$ cat config.mk
export PLATFORM = asap7
export DESIGN_NAME = remap_cache_dm
export DESIGN_NICKNAME = d
export VERILOG_FILES = /design/src/rtl/remap_cache_dm.sv
export SDC_FILE = /design/constraint.sdc
export NUM_CORES = 1
export LEC_CHECK = 0
export ABC_AREA = 1
export BUFFER_PORTS_ARGS = -buffer_cell BUFx3_ASAP7_75t_R
export CAP_MARGIN = 15
export CORE_AREA = 0.8 0.8 37.8 38
export CORNER = WC
export CTS_CLUSTER_SIZE = 8
export DETAILED_ROUTE_END_ITERATION = 8
export DIE_AREA = 0 0 38.6 38.8
export GPL_TIMING_DRIVEN = 0
export SYNTH_ARGS = -nofsm -noshare
export SYNTH_HDL_FRONTEND = slang
export SYNTH_SLANG_ARGS = --single-unit
export TNS_END_PERCENT = 1
$ cat constraint.sdc
# times in ps, capacitances in fF
create_clock -name i_clk -period 850 [get_ports i_clk]
set_clock_uncertainty 20 [all_clocks]
set_input_delay 85 -clock i_clk [delete_from_list [all_inputs] [get_ports i_clk]]
set_output_delay 85 -clock i_clk [all_outputs]
set_load 0.5 [all_outputs]
$ cat src/rtl/remap_cache_dm.sv
// remap_cache_dm: direct-mapped read-only cache with optional XOR set-index
// remapping. One request is handled at a time; misses issue a single
// outstanding miss request and wait for the matching fill.
//
// Ports:
//   i_clk, i_rst                  clock, synchronous active-high reset
//   ra_rdy/ra_ack, i_ra_addr      request address handshake
//   rd_rdy/rd_ack, o_rd_data,     response handshake, data and hit flag
//   o_rd_hit
//   mr_rdy/mr_ack, o_mr_addr      miss request handshake
//   mf_rdy/mf_ack, i_mf_data      fill handshake
//   i_flush                       invalidate all lines (honoured in IDLE)
//   o_hit_cnt, o_miss_cnt         saturating hit/miss counters, present only
//                                 when REMAP_CACHE_STAT_EN is defined
module remap_cache_dm #(
   parameter int unsigned AW   = 16,
   parameter int unsigned DW   = 32,
   parameter int unsigned IDXW = 4,
   parameter int unsigned HASH = 1
) (
   input  logic          i_clk,
   input  logic          i_rst,
   input  logic          ra_rdy,
   output logic          ra_ack,
   input  logic [AW-1:0] i_ra_addr,
   output logic          rd_rdy,
   input  logic          rd_ack,
   output logic [DW-1:0] o_rd_data,
   output logic          o_rd_hit,
   output logic          mr_rdy,
   input  logic          mr_ack,
   output logic [AW-1:0] o_mr_addr,
   input  logic          mf_rdy,
   output logic          mf_ack,
   input  logic [DW-1:0] i_mf_data,
   input  logic          i_flush
`ifdef REMAP_CACHE_STAT_EN
   ,
   output logic [31:0]   o_hit_cnt,
   output logic [31:0]   o_miss_cnt
`endif
);

   localparam int unsigned NLINES = 1 << IDXW;
   localparam int unsigned TW     = AW - IDXW;

   typedef enum logic [2:0] {IDLE, CHECK, MREQ, MWAIT, OUT} state_t;

   state_t               state_q, state_d;
   logic [AW-1:0]        addr_q;
   logic [DW-1:0]        data_q;
   logic                 hit_q;
   logic [NLINES-1:0]    valid_q;
   logic [TW-1:0]        tag_mem  [NLINES];
   logic [DW-1:0]        data_mem [NLINES];

   logic [IDXW-1:0]      idx;
   logic [TW-1:0]        tag_in;
   logic                 hit_c;
   logic                 fill_fire;

   // Set index from the latched address; the tag keeps all bits above the
   // low index field so the XOR mapping stays invertible.
   always_comb begin
      idx = addr_q[IDXW-1:0];
      if (HASH != 0) idx = addr_q[IDXW-1:0] ^ addr_q[2*IDXW-1:IDXW];
   end

   assign tag_in    = addr_q[AW-1:IDXW];
   assign hit_c     = valid_q[idx] && (tag_mem[idx] == tag_in);
   assign fill_fire = (state_q == MWAIT) && mf_rdy;

   assign rd_rdy    = (state_q == OUT);
   assign mr_rdy    = (state_q == MREQ);
   assign o_mr_addr = addr_q;
   assign o_rd_data = data_q;
   assign o_rd_hit  = hit_q;

   // Next-state and combinational handshake acks
   always_comb begin
      state_d = state_q;
      ra_ack  = 1'b0;
      mf_ack  = 1'b0;
      case (state_q)
         IDLE: begin
            ra_ack = ra_rdy && !i_flush;
            if (ra_rdy && !i_flush) state_d = CHECK;
         end
         CHECK:   state_d = hit_c ? OUT : MREQ;
         MREQ:    if (mr_ack) state_d = MWAIT;
         MWAIT: begin
            mf_ack = mf_rdy;
            if (mf_rdy) state_d = OUT;
         end
         OUT:     if (rd_ack) state_d = IDLE;
         default: state_d = IDLE;
      endcase
   end

   // State, valid bits and response registers
   always_ff @(posedge i_clk) begin
      if (i_rst) begin
         state_q <= IDLE;
         valid_q <= '0;
         addr_q  <= '0;
         data_q  <= '0;
         hit_q   <= 1'b0;
      end else begin
         state_q <= state_d;
         if ((state_q == IDLE) && i_flush) valid_q <= '0;
         if (ra_ack) addr_q <= i_ra_addr;
         if ((state_q == CHECK) && hit_c) begin
            data_q <= data_mem[idx];
            hit_q  <= 1'b1;
         end
         if (fill_fire) begin
            valid_q[idx] <= 1'b1;
            data_q       <= i_mf_data;
            hit_q        <= 1'b0;
         end
      end
   end

   // Tag/data storage; a fill coinciding with reset is dropped
   always_ff @(posedge i_clk) begin
      if (!i_rst && fill_fire) begin
         tag_mem[idx]  <= tag_in;
         data_mem[idx] <= i_mf_data;
      end
   end

`ifdef REMAP_CACHE_STAT_EN
   // Saturating hit/miss counters, cleared by reset or a flush in IDLE
   always_ff @(posedge i_clk) begin
      if (i_rst || ((state_q == IDLE) && i_flush)) begin
         o_hit_cnt  <= '0;
         o_miss_cnt <= '0;
      end else if (state_q == CHECK) begin
         if (hit_c && (o_hit_cnt != 32'hFFFF_FFFF))
            o_hit_cnt <= o_hit_cnt + 32'd1;
         if (!hit_c && (o_miss_cnt != 32'hFFFF_FFFF))
            o_miss_cnt <= o_miss_cnt + 32'd1;
      end
   end
`endif

endmodule
$ cat asap7_excerpts/config.mk
# Excerpt of asap7/config.mk
# A value set with ?= is a default, which the design's own settings replace.
export DONT_USE_CELLS          = *x1p*_ASAP7* *xp*_ASAP7*
export DONT_USE_CELLS          += SDF* ICG*
export PLACE_DENSITY ?= 0.60
export MIN_ROUTING_LAYER       ?= M2
export MIN_CLK_ROUTING_LAYER   ?= M4
export MAX_ROUTING_LAYER       ?= M7
$ cat asap7_excerpts/tech.lef
# Excerpt of asap7/lef/asap7_tech_1x_201209.lef
LAYER M2
  TYPE ROUTING ;
  DIRECTION HORIZONTAL ;
  WIDTH 0.018 ;
  PITCH 0.045 0.036 ;
END M2
LAYER M3
  TYPE ROUTING ;
  DIRECTION VERTICAL ;
  PITCH 0.036 ;
  WIDTH 0.018 ;
END M3
LAYER M4
  TYPE ROUTING ;
  DIRECTION HORIZONTAL ;
  PITCH 0.048 ;
  WIDTH 0.024 ;
END M4
LAYER M5
  TYPE ROUTING ;
  DIRECTION VERTICAL ;
  PITCH 0.048 ;
  WIDTH 0.024 ;
END M5
LAYER M6
  TYPE ROUTING ;
  DIRECTION HORIZONTAL ;
  PITCH 0.064 ;
  WIDTH 0.032 ;
END M6
LAYER M7
  TYPE ROUTING ;
  DIRECTION VERTICAL ;
  PITCH 0.064 ;
  WIDTH 0.032 ;
  TYPE ROUTING ;
  DIRECTION VERTICAL ;
END M7
# Excerpt of asap7/lef/asap7sc7p5t_28_R_1x_220121a.lef
SITE asap7sc7p5t
  CLASS CORE ;
  SIZE 0.054 BY 0.270 ;
END asap7sc7p5t
$ cat asap7_excerpts/setRC.tcl
# Excerpt of asap7/setRC.tcl
# kohm/um and fF/um, for estimates until the routed wires are extracted.
set_layer_rc -layer M2 -resistance 4.62311E-02 -capacitance 1.84542E-01
set_layer_rc -layer M3 -resistance 3.63251E-02 -capacitance 1.53955E-01
set_layer_rc -layer M4 -resistance 2.03083E-02 -capacitance 1.89434E-01
set_layer_rc -layer M5 -resistance 1.93005E-02 -capacitance 1.71593E-01
set_layer_rc -layer M6 -resistance 1.18619E-02 -capacitance 1.76146E-01
set_layer_rc -layer M7 -resistance 1.25311E-02 -capacitance 1.47030E-01
set_wire_rc -signal -resistance 3.23151E-02 -capacitance 1.73323E-01
set_wire_rc -clock -resistance 5.13971E-02 -capacitance 1.44549E-01
$ cat asap7_excerpts/cells.lib
/* Parts of the Liberty data used for synthesis and timing (excerpt, values as in the source).
   Cells: for some kinds of gate, the type with the most instances after synthesis (run 1). Some
   cells of the worst setup path after synthesis (run 1) are included. Some of that path's arcs have
   their delay table, in full. Of an arc's conditions, only those that set its delay on the path are
   kept. Further tables are examples, with their first few index points only. All files have the
   units and conditions of the first. Everything else is left out. */
/* asap7/lib/NLDM/asap7sc7p5t_AO_RVT_SS_nldm_211120.lib.gz */
library (asap7sc7p5t_AO_RVT_SS_nldm_211120) {
  delay_model : table_lookup;
  capacitive_load_unit (1,ff);
  leakage_power_unit : "1pW";
  time_unit : "1ps";
  voltage_unit : "1V";
  nom_temperature : 100;
  nom_voltage : 0.63;
  operating_conditions (PVT_0P63V_100C) {
    process : 1;
    temperature : 100;
    voltage : 0.63;
  }
  lu_table_template (delay_template_7x7_x1) {
    variable_1 : input_net_transition;
    variable_2 : total_output_net_capacitance;
  }
  cell (AO21x1_ASAP7_75t_R) {
    area : 0.08748;
    leakage_power () {
      value : 1595.57;
    }
    pin (Y) {
      direction : output;
      function : "(A1 * A2) + (B)";
    }
    pin (A1) {
      direction : input;
      capacitance : 0.514506;
    }
    pin (A2) {
      direction : input;
      capacitance : 0.528252;
    }
    pin (B) {
      direction : input;
      capacitance : 0.529141;
    }
  }
  cell (AOI21x1_ASAP7_75t_R) {
    area : 0.11664;
    pin (Y) {
      direction : output;
      function : "(!A1 * !B) + (!A2 * !B)";
      timing () {
        related_pin : "A2";
        timing_sense : negative_unate;
        timing_type : combinational;
        cell_rise (delay_template_7x7_x1) {
          index_1 ("5, 10, 20, 40, 80, 160, 320");
          index_2 ("0.36, 0.72, 1.44, 2.88, 5.76, 11.52, 23.04");
          values ( \
            "12.5109, 14.838, 19.4455, 28.5967, 46.8341, 83.2848, 156.095", \
            "13.9075, 16.2542, 20.8773, 30.0598, 48.3105, 84.7338, 157.555", \
            "16.424, 18.8221, 23.4439, 32.6812, 50.951, 87.3792, 160.26", \
            "19.9613, 22.8421, 28.1972, 37.7186, 55.9967, 92.5412, 165.263", \
            "24.6821, 28.2825, 34.9589, 46.445, 66.3129, 102.806, 175.137", \
            "30.551, 35.4307, 43.721, 58.2718, 82.5245, 122.307, 196.061", \
            "38.846, 44.9548, 55.9164, 74.4732, 104.993, 154.73, 236.706" \
          );
        }
      }
    }
    pin (A1) {
      direction : input;
      capacitance : 1.02945;
    }
    pin (A2) {
      direction : input;
      capacitance : 0.885352;
    }
    pin (B) {
      direction : input;
      capacitance : 1.06635;
    }
  }
}
/* asap7/lib/NLDM/asap7sc7p5t_SEQ_RVT_SS_nldm_220123.lib */
library (asap7sc7p5t_SEQ_RVT_SS_nldm_220123) {
  power_lut_template (passive_power_template_7x1) {
    variable_1 : input_transition_time;
  }
  cell (DFFHQNx1_ASAP7_75t_R) {
    area : 0.2916;
    leakage_power () {
      value : 3148.24;
    }
    pin (QN) {
      direction : output;
      function : "IQN";
    }
    pin (CLK) {
      direction : input;
      capacitance : 0.446638;
      internal_power () {
        when : "(!D * !QN)";
        fall_power (passive_power_template_7x1) {
          index_1 ("5, 10");
          values ( \
            "0.451302, 0.449199" \
          );
        }
      }
    }
    pin (D) {
      direction : input;
      capacitance : 0.524726;
    }
    ff (IQN,IQNN) {
      clocked_on : "CLK";
      next_state : "!D";
    }
  }
}
/* asap7/lib/NLDM/asap7sc7p5t_SIMPLE_RVT_SS_nldm_211120.lib.gz */
library (asap7sc7p5t_SIMPLE_RVT_SS_nldm_211120) {
  lu_table_template (delay_template_7x7_x1) {
    variable_1 : input_net_transition;
    variable_2 : total_output_net_capacitance;
  }
  power_lut_template (power_template_7x7_x1) {
    variable_1 : input_transition_time;
    variable_2 : total_output_net_capacitance;
  }
  cell (NOR2x1_ASAP7_75t_R) {
    area : 0.08748;
    leakage_power () {
      value : 1352.53;
    }
    pin (Y) {
      direction : output;
      function : "(!A * !B)";
      timing () {
        related_pin : "A";
        timing_sense : negative_unate;
        timing_type : combinational;
        cell_fall (delay_template_7x7_x1) {
          index_1 ("5, 10, 20, 40, 80, 160, 320");
          index_2 ("0.72, 1.44, 2.88, 5.76, 11.52, 23.04, 46.08");
          values ( \
            "12.0386, 15.6286, 22.8026, 36.8278, 64.767, 120.513, 231.886", \
            "13.7228, 17.4208, 24.5666, 38.6405, 66.4963, 122.243, 233.643", \
            "17.4058, 21.118, 28.2535, 42.3532, 70.3399, 125.952, 237.205", \
            "23.6587, 28.3449, 35.9602, 49.8647, 77.89, 133.478, 244.721", \
            "32.5823, 38.8807, 49.1963, 65.5221, 93.3472, 148.663, 259.699", \
            "45.3184, 54.0087, 68.5181, 90.6727, 124.382, 180.645, 290.304", \
            "63.9678, 75.7201, 95.4401, 126.185, 173.026, 242.659, 353.637" \
          );
        }
      }
      internal_power () {
        related_pin : "B";
        rise_power (power_template_7x7_x1) {
          index_1 ("5, 10");
          index_2 ("0.72, 1.44");
          values ( \
            "0.179063, 0.181669", \
            "0.174262, 0.177388" \
          );
        }
      }
    }
    pin (A) {
      direction : input;
      capacitance : 0.940205;
    }
    pin (B) {
      direction : input;
      capacitance : 0.955654;
    }
  }
  cell (XOR2x2_ASAP7_75t_R) {
    area : 0.16038;
    pin (Y) {
      direction : output;
      function : "(A * !B) + (!A * B)";
      timing () {
        related_pin : "B";
        timing_sense : negative_unate;
        timing_type : combinational;
        when : "A";
        cell_rise (delay_template_7x7_x1) {
          index_1 ("5, 10, 20, 40, 80, 160, 320");
          index_2 ("1.44, 2.88, 5.76, 11.52, 23.04, 46.08, 92.16");
          values ( \
            "48.0497, 54.0224, 64.3337, 83.3886, 120.534, 194.388, 341.919", \
            "49.7618, 55.7399, 66.0487, 85.1053, 122.241, 196.098, 343.629", \
            "53.2917, 59.2748, 69.5745, 88.6406, 125.774, 199.636, 347.158", \
            "59.9333, 65.8999, 76.2168, 95.2754, 132.416, 206.286, 353.81", \
            "69.838, 75.7896, 86.1243, 105.15, 142.285, 216.159, 363.678", \
            "83.8464, 89.8655, 100.182, 119.226, 156.364, 230.307, 377.755", \
            "102.934, 108.948, 119.326, 138.453, 175.631, 249.431, 397.015" \
          );
        }
      }
    }
    pin (A) {
      direction : input;
      capacitance : 0.847255;
    }
    pin (B) {
      direction : input;
      capacitance : 0.901156;
    }
  }
}
* Cells and area after synthesis (run 1), for the excerpt's cell types *
cells by type
  cell type                      count  area of all instances (um^2)
  NOR2x1                         819    71.646
  DFFHQNx1                       772    225.115
  AO21x1                         723    63.248
  AOI21x1                        240    27.994
  XOR2x2                         4      0.642
  types not in the excerpt (26)  1852   153.615
  all cells                      4410   542.259

* Slew, load and delay along the worst setup path after synthesis (run 1) *
No wires, ideal clock.

start of the path
  path kind = flip-flop to flip-flop
  clock arrival at the launching flip-flop = 0.0 ps

arcs
  cell type  pins     transitions  slew at the input (ps)  load capacitance (fF)  arc delay (ps)
  DFFHQNx1   CLK->QN  rise->fall   0.0                     2.54                   85.4
  XOR2x2     B->Y     fall->rise   51.4                    3.28                   70.2
  INVx1      A->Y     rise->fall   32.9                    3.83                   33.8
  NOR2x2     B->Y     fall->rise   43.5                    9.28                   49.5
  INVx3      A->Y     rise->fall   75.8                    10.61                  46.3
  AOI21x1    B->Y     fall->rise   50.9                    0.96                   28.4
  NOR2x1     B->Y     rise->fall   34.4                    1.71                   25.4
  INVx1      A->Y     fall->rise   28.8                    0.87                   18.6
  OAI21x1    A2->Y    rise->fall   21.6                    0.92                   16.2
  NAND2x1    B->Y     fall->rise   29.2                    0.91                   21.6
  NOR2x1     A->Y     rise->fall   25.8                    1.13                   21.5
  NAND3x1    B->Y     fall->rise   21.9                    2.08                   32.6
  NOR2x1     A->Y     rise->fall   54.9                    1.84                   34.6
  AOI21x1    A2->Y    fall->rise   35.3                    6.13                   57.2
  BUFx6f     A->Y     rise->rise   99.3                    9.24                   53.3
  NAND2x1    B->Y     rise->fall   30.6                    0.88                   16.7
  AOI21x1    A2->Y    fall->rise   18.1                    0.52                   17.0

end of the path
  data arrival time = 628.4 ps
  required time = 800.1 ps
  slack = 171.7 ps

==> results of run 1 <==
==> flip-flops by register name, summed over array words and instances (netlist names) <==
register   flops
o_mr_addr     16
tag_mem      192
data_mem     512
valid_q       16
o_rd_hit       1
state_q        3
o_rd_data     32
==> power breakdown <==
| part | switching (uW) | leakage [uW] | total (uW) | internal [uW] |
|---|---|---|---|---|
| logic | 664 | 4.35 | 1120 | 450 |
| registers | 69.0 | 2.53 | 1110 | 1040 |
| clock network | 379 | 0.747 | 1030 | 655 |
==> cells by family after synthesis <==
| logic type | after synthesis | synth area share |
|---|---|---|
| AO/OA/AOI/OAI | 1533 | 0.308 |
| XOR/XNOR | 6 | 0.00177 |
| flip-flops | 772 | 0.415 |
| buffers and inverters | 1106 | 0.112 |
| AND/OR/NAND/NOR | 993 | 0.162 |
==> metal layers <==
metal / up-vias / wire (um) / track usage / share of wire
M1: 14742 / - / - / -
M2: 23354 / 6800 / 0.324 / 0.38
M5: 16 / 478 / 0.0261 / 0.027
M4: 419 / 1830 / 0.0381 / 0.10
M7: - / 5 / 0 / 0.00028
M3: 2930 / 8710 / 0.289 / 0.49
M6: 4 / 5 / 0 / 0.00028
==> area by class of cell <==
class,instances,area (um^2)
clock inverter,7,2.52
fill,7094,765
inverter,715,31.4
sequential,772,225
tap,343,10.0
timing repair buffer,199,15.7
buffer,391,29.8
multi-input combinational,2532,256
clock buffer,106,32.7
==> final timing paths <==
check / endpoint / slack [ps] / cells past startpoint
worst max-delay path: data_mem[5][23] / -2 / 9
worst min register to register: valid_q[13] / 80 / 2
worst min-delay path: o_rd_data[31] / 10 / 3
worst max register to register: data_mem[5][23] / -2 / 9
==> Yosys cell counts, drive strengths merged <==
library cell / instances
AND3: 5
AND2: 7
XNOR2: 2
AO221: 63
OA211: 17
NOR2: 820
XOR2: 4
NOR3: 3
DFFHQN: 772
BUF: 391
NAND3: 9
OA21: 35
OR3: 16
OAI21: 211
AOI21: 240
INV: 715
AO21: 723
OAI22: 17
AOI211: 18
NAND2: 133
AO22: 160
AOI221: 49
==> worst max-delay path: stages (launching register included) <==
cell      delay [ps]
DFFHQNx1         101
XNOR2x2           87
NOR2x1            50
BUFx3             75
BUFx2             96
NAND2x1           57
NOR2x1            90
BUFx2            102
BUFx2             80
AO21x1            41
==> repair_timing <==
action / in CTS / in global routing
setup buffers: 3 / 0
endpoints found under the setup margin: 44 / 71
gates resized for setup: 7 / 9
hold endpoints to repair: 490 / 0
hold buffers: 122 / 0
pin swaps: 2 / 1
cloned: 0 / 0
==> stage by stage <==
stage,area [um^2],util,power (uW)
finish,604,0.441,3260
global route,604,0.441,3340
CTS,603,0.441,3240
detailed placement,559,0.408,2220
global placement,559,0.408,2220
floorplan,542,-,1990
==> reports/metrics.sh, run 1 <==
RSZ0062_AT_GRT='false'
ANTENNA_CELLS_INSERTED=0
SYN_AREA_UM2=542
CRITICALPATHCATEGORY='flip-flop to flip-flop'
POST-SYNTH-TOP-AREA-CELL='DFFHQNx1'
SLACK_OF_THE_CRITICAL_PATH_PS=-1.54
YOSYSUNIQUECELLTYPES=31
HPWL_UM=12100
CLK_ROOT_BUFFER_CELL='BUFx8'
FINAL_LAYOUT_SIZE_SUFFIX_GT1_FRAC=0.165
FIRST_GLOBAL_VIAS=34596
TIMING.CRITICAL_PATH.FROM='o_mr_addr[6]'
HOLD_SLACK_PS=10.4
VIAS_PER_CELL=8.19
CORE_AREA_UM2=1370
FMAX_MHz=1170
DIE_AREA_UM2=1500
DIE_WIDTH_UM=38.6
ROUTE.VIAS.TOTAL=41465
POWERDENSITY_nW_PER_UM2=5410
SYNTHCELLS=4410
WL_PER_CELL_UM=3.52
CRIT_FANOUT=10
SYNTH_SEQ_AREA_SHARE=0.415
INITIAL_CORE_UTILIZATION=0.396
WORST_MIN_DELAY_PATH_CATEGORY='primary input to flip-flop'
FIN_NETS=4772
POST-PLACE-CELLS=4827
GRT_USAGE=0.139
DIE_H_UM=38.8
NUMBER_OF_PLACEMENT_ROWS=137
GP_CONGESTION=0.607
GRT_FIRST_PASS_WIRELENGTH_UM=24200
SYN-NUM-NETS=4465
PORT-BUFFER-COUNT=74
CTS-BUFFERS-INSERTED=106
FINAL_COMMON_CELL='NOR2x1'
TRITONCTS='done'
WORST_SLEW_PIN_SLEW_PS=178
FINAL-HOLD-VIOLATION-COUNT=0
FINAL_CELL_MIX='NOR2x1 (819), DFFHQNx1 (772), AO21x1 (723)'
CP_DATA_ARRIVAL_TIME_PS=968
DRC=0
DR.FIRST_ITER.DRC_COUNT=844
MIN_PERIOD_OVER_PERIOD=1.00
SYNTH-SEQ-CELLS=772
WORSTHOLDSTART='i_rst'
LARGEST_NET_DEGREE_AT_THE_START_OF_GLOBAL_ROUTING=16
WORST_IR_DROP_VDD_V=0.00245
WORST_SETUP_HOLD_PATH_CLK_SLEW_PS=17
PLACEMENT.SETUP.WORST_SLACK_PS=-95.3
SETUP_VIOL=8
DRT.ANTENNA.VIOLATING_NETS=0
POWER_LEAKAGE_uW=7.62
TOP_LEVEL_PORTS=108
SYN_TO_FINAL_GROWTH_PCT=11.3
SYNTH_AREA_PER_CELL_UM2=0.123
SYNTH_TOP_CELLS_BY_AREA='DFFHQNx1 (42%), NOR2x1 (13%), AO21x1 (12%)'
WL_UM=17800
SYNTHESIS.YOSYS.WARNINGS=1
FINAL-INSTANCE-COUNT-EXCL-FILL=5065
MAXCAPVIOLATIONS=0
DRT_PASS1_ITERATIONS=4
END_KIND='flip-flop'
CRIT_PATH_LAUNCH_TYPE='flip-flop'
SLEW_HEADROOM=0.442
FINAL_MAX_SLEW_VIOL_COUNT=0
RUN_STATUS='complete, but fails checks'
TNS_SETUP_PS=-8.58
SYNTH.TOP_CELL.AREA_SHARE=0.415
CTSLONGESTPATHBUFFERS=3
POST-ROUTE-MIN-PERIOD_PS=852
REQUIRED_PS=966
CLOCK_SINKS=772
GRT_OVERFLOW=0
CLKLATENCYLATEPIN_PS=169
VIOLATIONS='negative setup slack'
CRIT-REG2REG-LAUNCH='o_mr_addr[6]'
HTREE_LEVELS=3
Note: power is estimated with default switching activity, not from simulation.
==> run 2: changes to the inputs <==
MAX_ROUTING_LAYER = M5   (was not set)
==> reports/metrics.sh, run 2 (synthesis results as in run 1) <==
RUN_STATUS='complete, but fails checks'
VIOLATIONS='negative setup slack'
END_KIND='flip-flop'
WORST_SLEW_PIN_SLEW_PS=185  # +6.98 ps
MIN_PERIOD_OVER_PERIOD=1.01  # +0.00561
WORST-PATH-BUF-INV=4  # unchanged
FINAL_MAX_SLEW_VIOL_COUNT=0  # unchanged
RSZ0062_AT_GRT='false'
FIN_NETS=4773  # +0.021%
CRITICAL-PATH-TOP-CELL-BY-COUNT='BUFx2'
SLACK_OF_THE_CRITICAL_PATH_PS=-6.30  # -4.77 ps
SETUP_VIOL=12  # +4
CRITICAL_PATH.MAX_STAGE_DELAY_PS=105  # +3 ps
FINAL-HOLD-VIOLATION-COUNT=0  # unchanged
POST-PLACE-CELLS=4827  # unchanged
CRIT_FANOUT=10  # unchanged
WORST_SETUP_HOLD_PATH_CLK_SLEW_PS=16  # about the same
WL_PER_CELL_UM=3.52  # about the same
TOP_LEVEL_PORTS=108  # unchanged
DPL-INSTANCE-AREA_UM2=559  # unchanged
GRT_USAGE=0.181  # +0.0420
DIE_WIDTH_UM=38.6  # unchanged
WORSTHOLDSTART='i_rst'
PLACEMENT.SETUP.WORST_SLACK_PS=-95.5  # -0.189 ps
WORSTPATHCELLLIST='XNOR2x2 > NOR2x1 > BUFx3 > BUFx2 > NAND2x1 > NOR2x1 > BUFx2 > BUFx2 > AO21x1'
HTREE_LEVELS=3  # unchanged
NUMBER_OF_PLACEMENT_ROWS=137  # unchanged
DIE_H_UM=38.8  # unchanged
POST-ROUTE-MIN-PERIOD_PS=856  # +4.77 ps
TOTAL_NUMBER_OF_CELLS_ALONG_THE_WORST_SETUP_PATH=9  # unchanged
DRT_PASS1_ITERATIONS=6  # +2
FMAX_MHz=1170  # -0.56%
HPWL_UM=12100  # unchanged
GRT_OVERFLOW=0  # unchanged
CRITPATHSLOWESTCELL='BUFx2'
WL_UM=17800  # about the same
FINAL_LAYOUT_SIZE_SUFFIX_GT1_FRAC=0.166  # +0.000177
FIRST_GLOBAL_VIAS=34499  # -0.28%
DRC=0  # unchanged
VIAS_PER_CELL=8.13  # -0.74%
CRIT_PATH_LAUNCH_TYPE='flip-flop'
CRIT-REG2REG-LAUNCH='o_mr_addr[6]'
WORST_MIN_DELAY_PATH_CATEGORY='primary input to flip-flop'
WORSTHOLDPATHCELLS=3  # unchanged
ROUTE.VIAS.TOTAL=41165  # -0.72%
WORSTHOLDENDPOINT='o_rd_data[31]'
LARGEST_REGISTER_FF_COUNT=512  # unchanged
GP_CONGESTION=0.680  # +12%
CTS-BUFFERS-INSERTED=106  # unchanged
CLOCK_SINKS=772  # unchanged
PORT-BUFFER-COUNT=74  # unchanged
WORST_IR_DROP_VDD_V=0.00246  # +0.19%
FINAL_COMMON_CELL='NOR2x1'
REG2REGPATHDEPTH=9  # unchanged
CORE_AREA_UM2=1370  # unchanged
DRT.ANTENNA.VIOLATING_NETS=0  # unchanged
DR.FIRST_ITER.DRC_COUNT=829  # -1.8%
LARGEST_NET_DEGREE_AT_THE_START_OF_GLOBAL_ROUTING=16  # unchanged
POSTLAYOUTCELLAREA_UM2=604  # about the same
DIE_AREA_UM2=1500  # unchanged
CRITPATHTOPFAMILY='buffers and inverters'
FINAL-INSTANCE-COUNT-EXCL-FILL=5066  # +0.020%
POWER_LEAKAGE_uW=7.62  # about the same
CRITICALPATHCATEGORY='flip-flop to flip-flop'
FINAL_CELL_MIX='NOR2x1 (819), DFFHQNx1 (772), AO21x1 (723)'
CLK_ROOT_BUFFER_CELL='BUFx8'
CP_DATA_ARRIVAL_TIME_PS=971  # +4 ps
TRITONCTS='done'
ANTENNA_CELLS_INSERTED=0  # unchanged
TOP_REGISTER='data_mem'
WORST_R2R_ENDPOINT='data_mem[6][22]'
SYN_TO_FINAL_GROWTH_PCT=11.3  # about the same
SLEW_HEADROOM=0.421  # -0.0218
REQUIRED_PS=965  # about the same
POWERDENSITY_nW_PER_UM2=5410  # about the same
INITIAL_CORE_UTILIZATION=0.396  # unchanged
CLKLATENCYLATEPIN_PS=169  # about the same
WORST-R2R-SETUP-SLACK_PS=-6  # -5 ps
CTSLONGESTPATHBUFFERS=3  # unchanged
MAXCAPVIOLATIONS=0  # unchanged
GRT_FIRST_PASS_WIRELENGTH_UM=24300  # about the same
## run 2: cell count changes in the layout (fill, tap and decap cells not counted), sizes merged
cell  delta
BUF      +1
## run 2: final cells by class
cell class | count | area (um^2)
Fill cell | 7094 | 765
Clock buffer | 106 | 32.7
Inverter | 715 | 31.4
Timing Repair Buffer | 200 | 15.7
Clock inverter | 7 | 2.52
Tap cell | 343 | 10.0
Buffer | 391 | 29.8
Multi-Input combinational cell | 2532 | 256
Sequential cell | 772 | 225
## run 2: metal layers
metal	vias up	routed length, um	part of all wire	GRT usage
M7	-	0	0	-
M6	0	0	0	-
M5	0	469	0.026	0.0255
M4	398	1790	0.10	0.0402
M3	2766	8750	0.49	0.290
M2	23257	6840	0.38	0.321
M1	14744	-	-	-
## run 2: through the flow
stage | util | setup TNS, ps | total power (uW) | hold WS [ps]
floorplan | - | 0 | 1990 | 77.1
global placement | 0.408 | -2970 | 2220 | 79.2
detailed placement | 0.408 | -2860 | 2220 | 79.7
CTS | 0.441 | -18.0 | 3240 | 0.0960
global route | 0.441 | 0 | 3340 | 1.14
finish | 0.441 | -30.9 | 3270 | 10.1
## run 2: how the worst max path moves through the flow
stage                            start          endpoint  slack (ps)
after floorplan           o_mr_addr[7]      o_rd_data[0]         172
after global placement    o_mr_addr[7]     o_rd_data[21]         -98
after detailed placement  o_mr_addr[7]     o_rd_data[21]         -95
after CTS                 o_mr_addr[6]   data_mem[7][24]          -4
after global routing      o_mr_addr[5]  data_mem[15][23]         0.3
final                     o_mr_addr[6]   data_mem[6][22]          -6
## run 2: what timing repair did
action / 4_1_cts / 5_1_grt
pin swaps: 2 / 1
setup buffers: 3 / 0
endpoints found under the hold margin: 491 / 1
endpoints found under the setup margin: 44 / 71
gates resized for setup: 7 / 9
hold buffers: 122 / 1
## run 2: worst min-delay path: stages
cell,delay [ps]
BUFx2,19
BUFx2,78
AOI21x1,31
## run 2: report_power, final
group,switching (uW),internal [uW],total [uW]
Combinational,665,450,1120
Sequential,68.9,1040,1110
Clock,378,655,1030
Total,1110,2140,3270
==> run 3: changes to the inputs <==
ABC_AREA = not set   (was 1)
CORE_AREA = 0.8 0.8 37.3 37.5   (was 0.8 0.8 37.8 38)
DIE_AREA = 0 0 38.1 38.3   (was 0 0 38.6 38.8)
==> reports/metrics.sh, run 3 <==
CRITICALPATHCATEGORY='flip-flop to flip-flop'
SYNTH_SEQ_AREA_SHARE=0.426  # +0.0111
ROUTE.VIAS.TOTAL=39926  # -3.0%
SYNTH_AREA_PER_CELL_UM2=0.130  # +5.5%
NUMBER_OF_PLACEMENT_ROWS=135  # -1.5%
SLEW_HEADROOM=0.476  # +0.0554
LAYOUT.CORE_UTILIZATION=0.445  # +0.00413
SYN-NUM-NETS=4127  # -7.6%
POSTLAYOUTCELLAREA_UM2=592  # -2.0%
TOP_LEVEL_PORTS=108  # unchanged
VIAS_PER_CELL=8.40  # +3.4%
FINAL_COMMON_CELL='NAND2x1'
CLOCK_SINKS=772  # unchanged
HPWL_UM=12100  # +0.59%
RSZ0062_AT_GRT='true'
DIE_AREA_UM2=1460  # -2.6%
INITIAL_CORE_UTILIZATION=0.398  # +0.00124
SETUP_VIOL=0  # -12
CRIT_FANOUT=10  # unchanged
REQUIRED_PS=960  # -5 ps
POST-SYNTH-TOP-AREA-CELL='DFFHQNx1'
LARGEST_REGISTER_FF_COUNT=512  # unchanged
POST-SYNTH-TOP-COUNT-CELL='NAND2x1'
SYNTHESIS.YOSYS.WARNINGS=1  # unchanged
CLKLATENCYLATEPIN_PS=169  # about the same
RUN_STATUS='complete, no violations'
MOST_USED_STANDARD_CELLS_IN_THE_SYNTHESIZED_NETLIST='NAND2x1 (818), DFFHQNx1 (772), OA21x2 (619)'
DRT_PASS1_ITERATIONS=5  # -1
CORE_AREA_UM2=1330  # -2.9%
DR.FIRST_ITER.DRC_COUNT=844  # +1.8%
MIN_PERIOD_OVER_PERIOD=0.976  # -0.0310
DIE_WIDTH_UM=38.1  # -1.3%
WORST_MIN_DELAY_PATH_CATEGORY='primary input to flip-flop'
LARGEST_NET_DEGREE_AT_THE_START_OF_GLOBAL_ROUTING=20  # +4
WL_PER_CELL_UM=3.65  # +3.7%
SYNTH_TOP_CELLS_BY_AREA='DFFHQNx1 (43%), NAND2x1 (14%), OA21x2 (12%)'
CTSLONGESTPATHBUFFERS=3  # unchanged
GP_CONGESTION=0.689  # +1.4%
TOP_REGISTER='data_mem'
SYN_TO_FINAL_GROWTH_PCT=12.0
FIN_NETS=4462  # -6.5%
POSTSYNTH.ASYNCRESETSHARE=0  # unchanged
POWERDENSITY_nW_PER_UM2=4310  # -20%
HTREE_LEVELS=3  # unchanged
DPL-INSTANCE-AREA_UM2=547  # -2.0%
SYN_AREA_UM2=528  # -2.6%
FINAL-HOLD-VIOLATION-COUNT=0  # unchanged
CTS-BUFFERS-INSERTED=106  # unchanged
POWER_LEAKAGE_uW=7.84  # +2.9%
YS.FLOP_TYPE='DFFHQNx1'
WORST_SLEW_PIN_SLEW_PS=168  # -17.7 ps
CLK_ROOT_BUFFER_CELL='BUFx8'
CRIT_PATH_LAUNCH_TYPE='flip-flop'
MAXCAPVIOLATIONS=0  # unchanged
POST-ROUTE-MIN-PERIOD_PS=830  # -26.3 ps
ANTENNA_CELLS_INSERTED=0  # unchanged
WL_UM=17400  # -2.7%
FINAL_MAX_SLEW_VIOL_COUNT=0  # unchanged
DIE_H_UM=38.3  # -1.3%
POST-CTS-SETUP-BUFFERS=0  # -3
PORT-BUFFER-COUNT=107  # +45%
WORST_SETUP_HOLD_PATH_CLK_SLEW_PS=17  # about the same
YOSYSUNIQUECELLTYPES=32  # +3.2%
WORST_IR_DROP_VDD_V=0.00232  # -5.6%
DRT.ANTENNA.VIOLATING_NETS=0  # unchanged
TRITONCTS='done'
GRT_FIRST_PASS_WIRELENGTH_UM=23700  # -2.3%
CP_DATA_ARRIVAL_TIME_PS=940  # -32 ps
FINAL_LAYOUT_SIZE_SUFFIX_GT1_FRAC=0.420  # +0.254
FINAL_CELL_MIX='NAND2x1 (818), DFFHQNx1 (772), OA21x2 (619)'
GRT_USAGE=0.181  # +0.000188
FMAX_MHz=1200  # +3.2%
FIRST_GLOBAL_VIAS=33556  # -2.7%
END_KIND='flip-flop'
SYNTHCELLS=4072  # -7.7%
SYNTH-SEQ-CELLS=772  # unchanged
SYNTH.TOP_CELL.AREA_SHARE=0.426  # +0.0111
GRT_OVERFLOW=0  # unchanged
DRC=0  # unchanged
==> run 3: cell count changes in the layout (fill, tap and decap cells not counted), sizes merged, moves of 126 or more <==
| cell | delta |
|---|---|
| OA21 | +584 |
| AO22 | -126 |
| AOI21 | -195 |
| NAND2 | +685 |
| NOR2 | -706 |
| INV | -478 |
| OA211 | +211 |
| AO21 | -420 |
==> run 3: area by class of cell <==
cell class,count,area (um^2)
fillers,6723,737
multi-input cells,2676,261
flip-flops and latches,772,225
clock buffers,108,33.0
plain buffers,386,31.3
repair buffers,228,18.2
inverters,237,10.4
well taps,338,9.86
clock inverters,7,2.48
==> run 3: power breakdown <==
part           total [uW]  internal, uW  switching [uW]
Sequential            938           905            31.5
Clock                1040           660             380
Combinational         571           267             300
==> run 3: cell families (layout without fill, tap and decap cells) <==
family / Yosys count / after routing / synth area share
compound gates: 1397 / 1397 / 0.277
xor+xnor: 20 / 20 / 0.00610
buf+inv: 624 / 966 / 0.0791
flops: 772 / 772 / 0.426
simple gates: 1259 / 1259 / 0.211
==> run 3: path summary, 6_finish.rpt <==
path / to / cells after the start / startpoint / slack [ps]
setup / recovery: state_q[2] / 11 / o_mr_addr[3] / 20
hold / removal: data_mem[14][21] / 4 / i_mf_data[21] / 12
setup reg to reg: state_q[2] / 11 / o_mr_addr[3] / 20
hold reg to reg: valid_q[0] / 1 / valid_q[0] / 56
==> run 3: per-layer routing <==
layer | up-vias | wire length [um] | part of all wire | global-route usage
M7 | - | 0 | 0 | -
M6 | 0 | 0 | 0 | -
M5 | 0 | 433 | 0.025 | 0.0266
M4 | 331 | 2060 | 0.12 | 0.0475
M3 | 2779 | 8320 | 0.48 | 0.282
M2 | 22588 | 6540 | 0.38 | 0.324
M1 | 14228 | - | - | -
==> run 3: timing repair <==
action / CTS / global route
pin swaps: 0 / 1
hold endpoints to repair: 453 / 0
hold buffers: 121 / 0
endpoints found under the setup margin: 8 / 19
resized for setup: 0 / 2
==> run 3: critical path, stage by stage (launching register included) <==
cell      delay (ps)
DFFHQNx1          96
XNOR2x2           74
BUFx2             57
AND3x1            57
AO32x1            67
OR4x1             63
XNOR2x2           46
AND4x1            61
AND5x2            98
NOR2x2            54
BUFx6f            44
AOI21x1           39
==> run 3: metrics by stage <==
| stage | total power (uW) | instances | setup WS, ps | setup TNS [ps] | hold slack [ps] |
|---|---|---|---|---|---|
| floorplan | 1380 | 4072 | 179 | 0 | 54.0 |
| global placement | 1510 | 4517 | 4.33 | 0 | 55.8 |
| detailed placement | 1510 | 4517 | 2.79 | 0 | 56.5 |
| CTS | 2540 | 4752 | 6.35 | 0 | 0.133 |
| global route | 2600 | 4752 | -0.882 | -0.882 | 2.03 |
| finish | 2550 | 4752 | 20.0 | 0 | 12.1 |
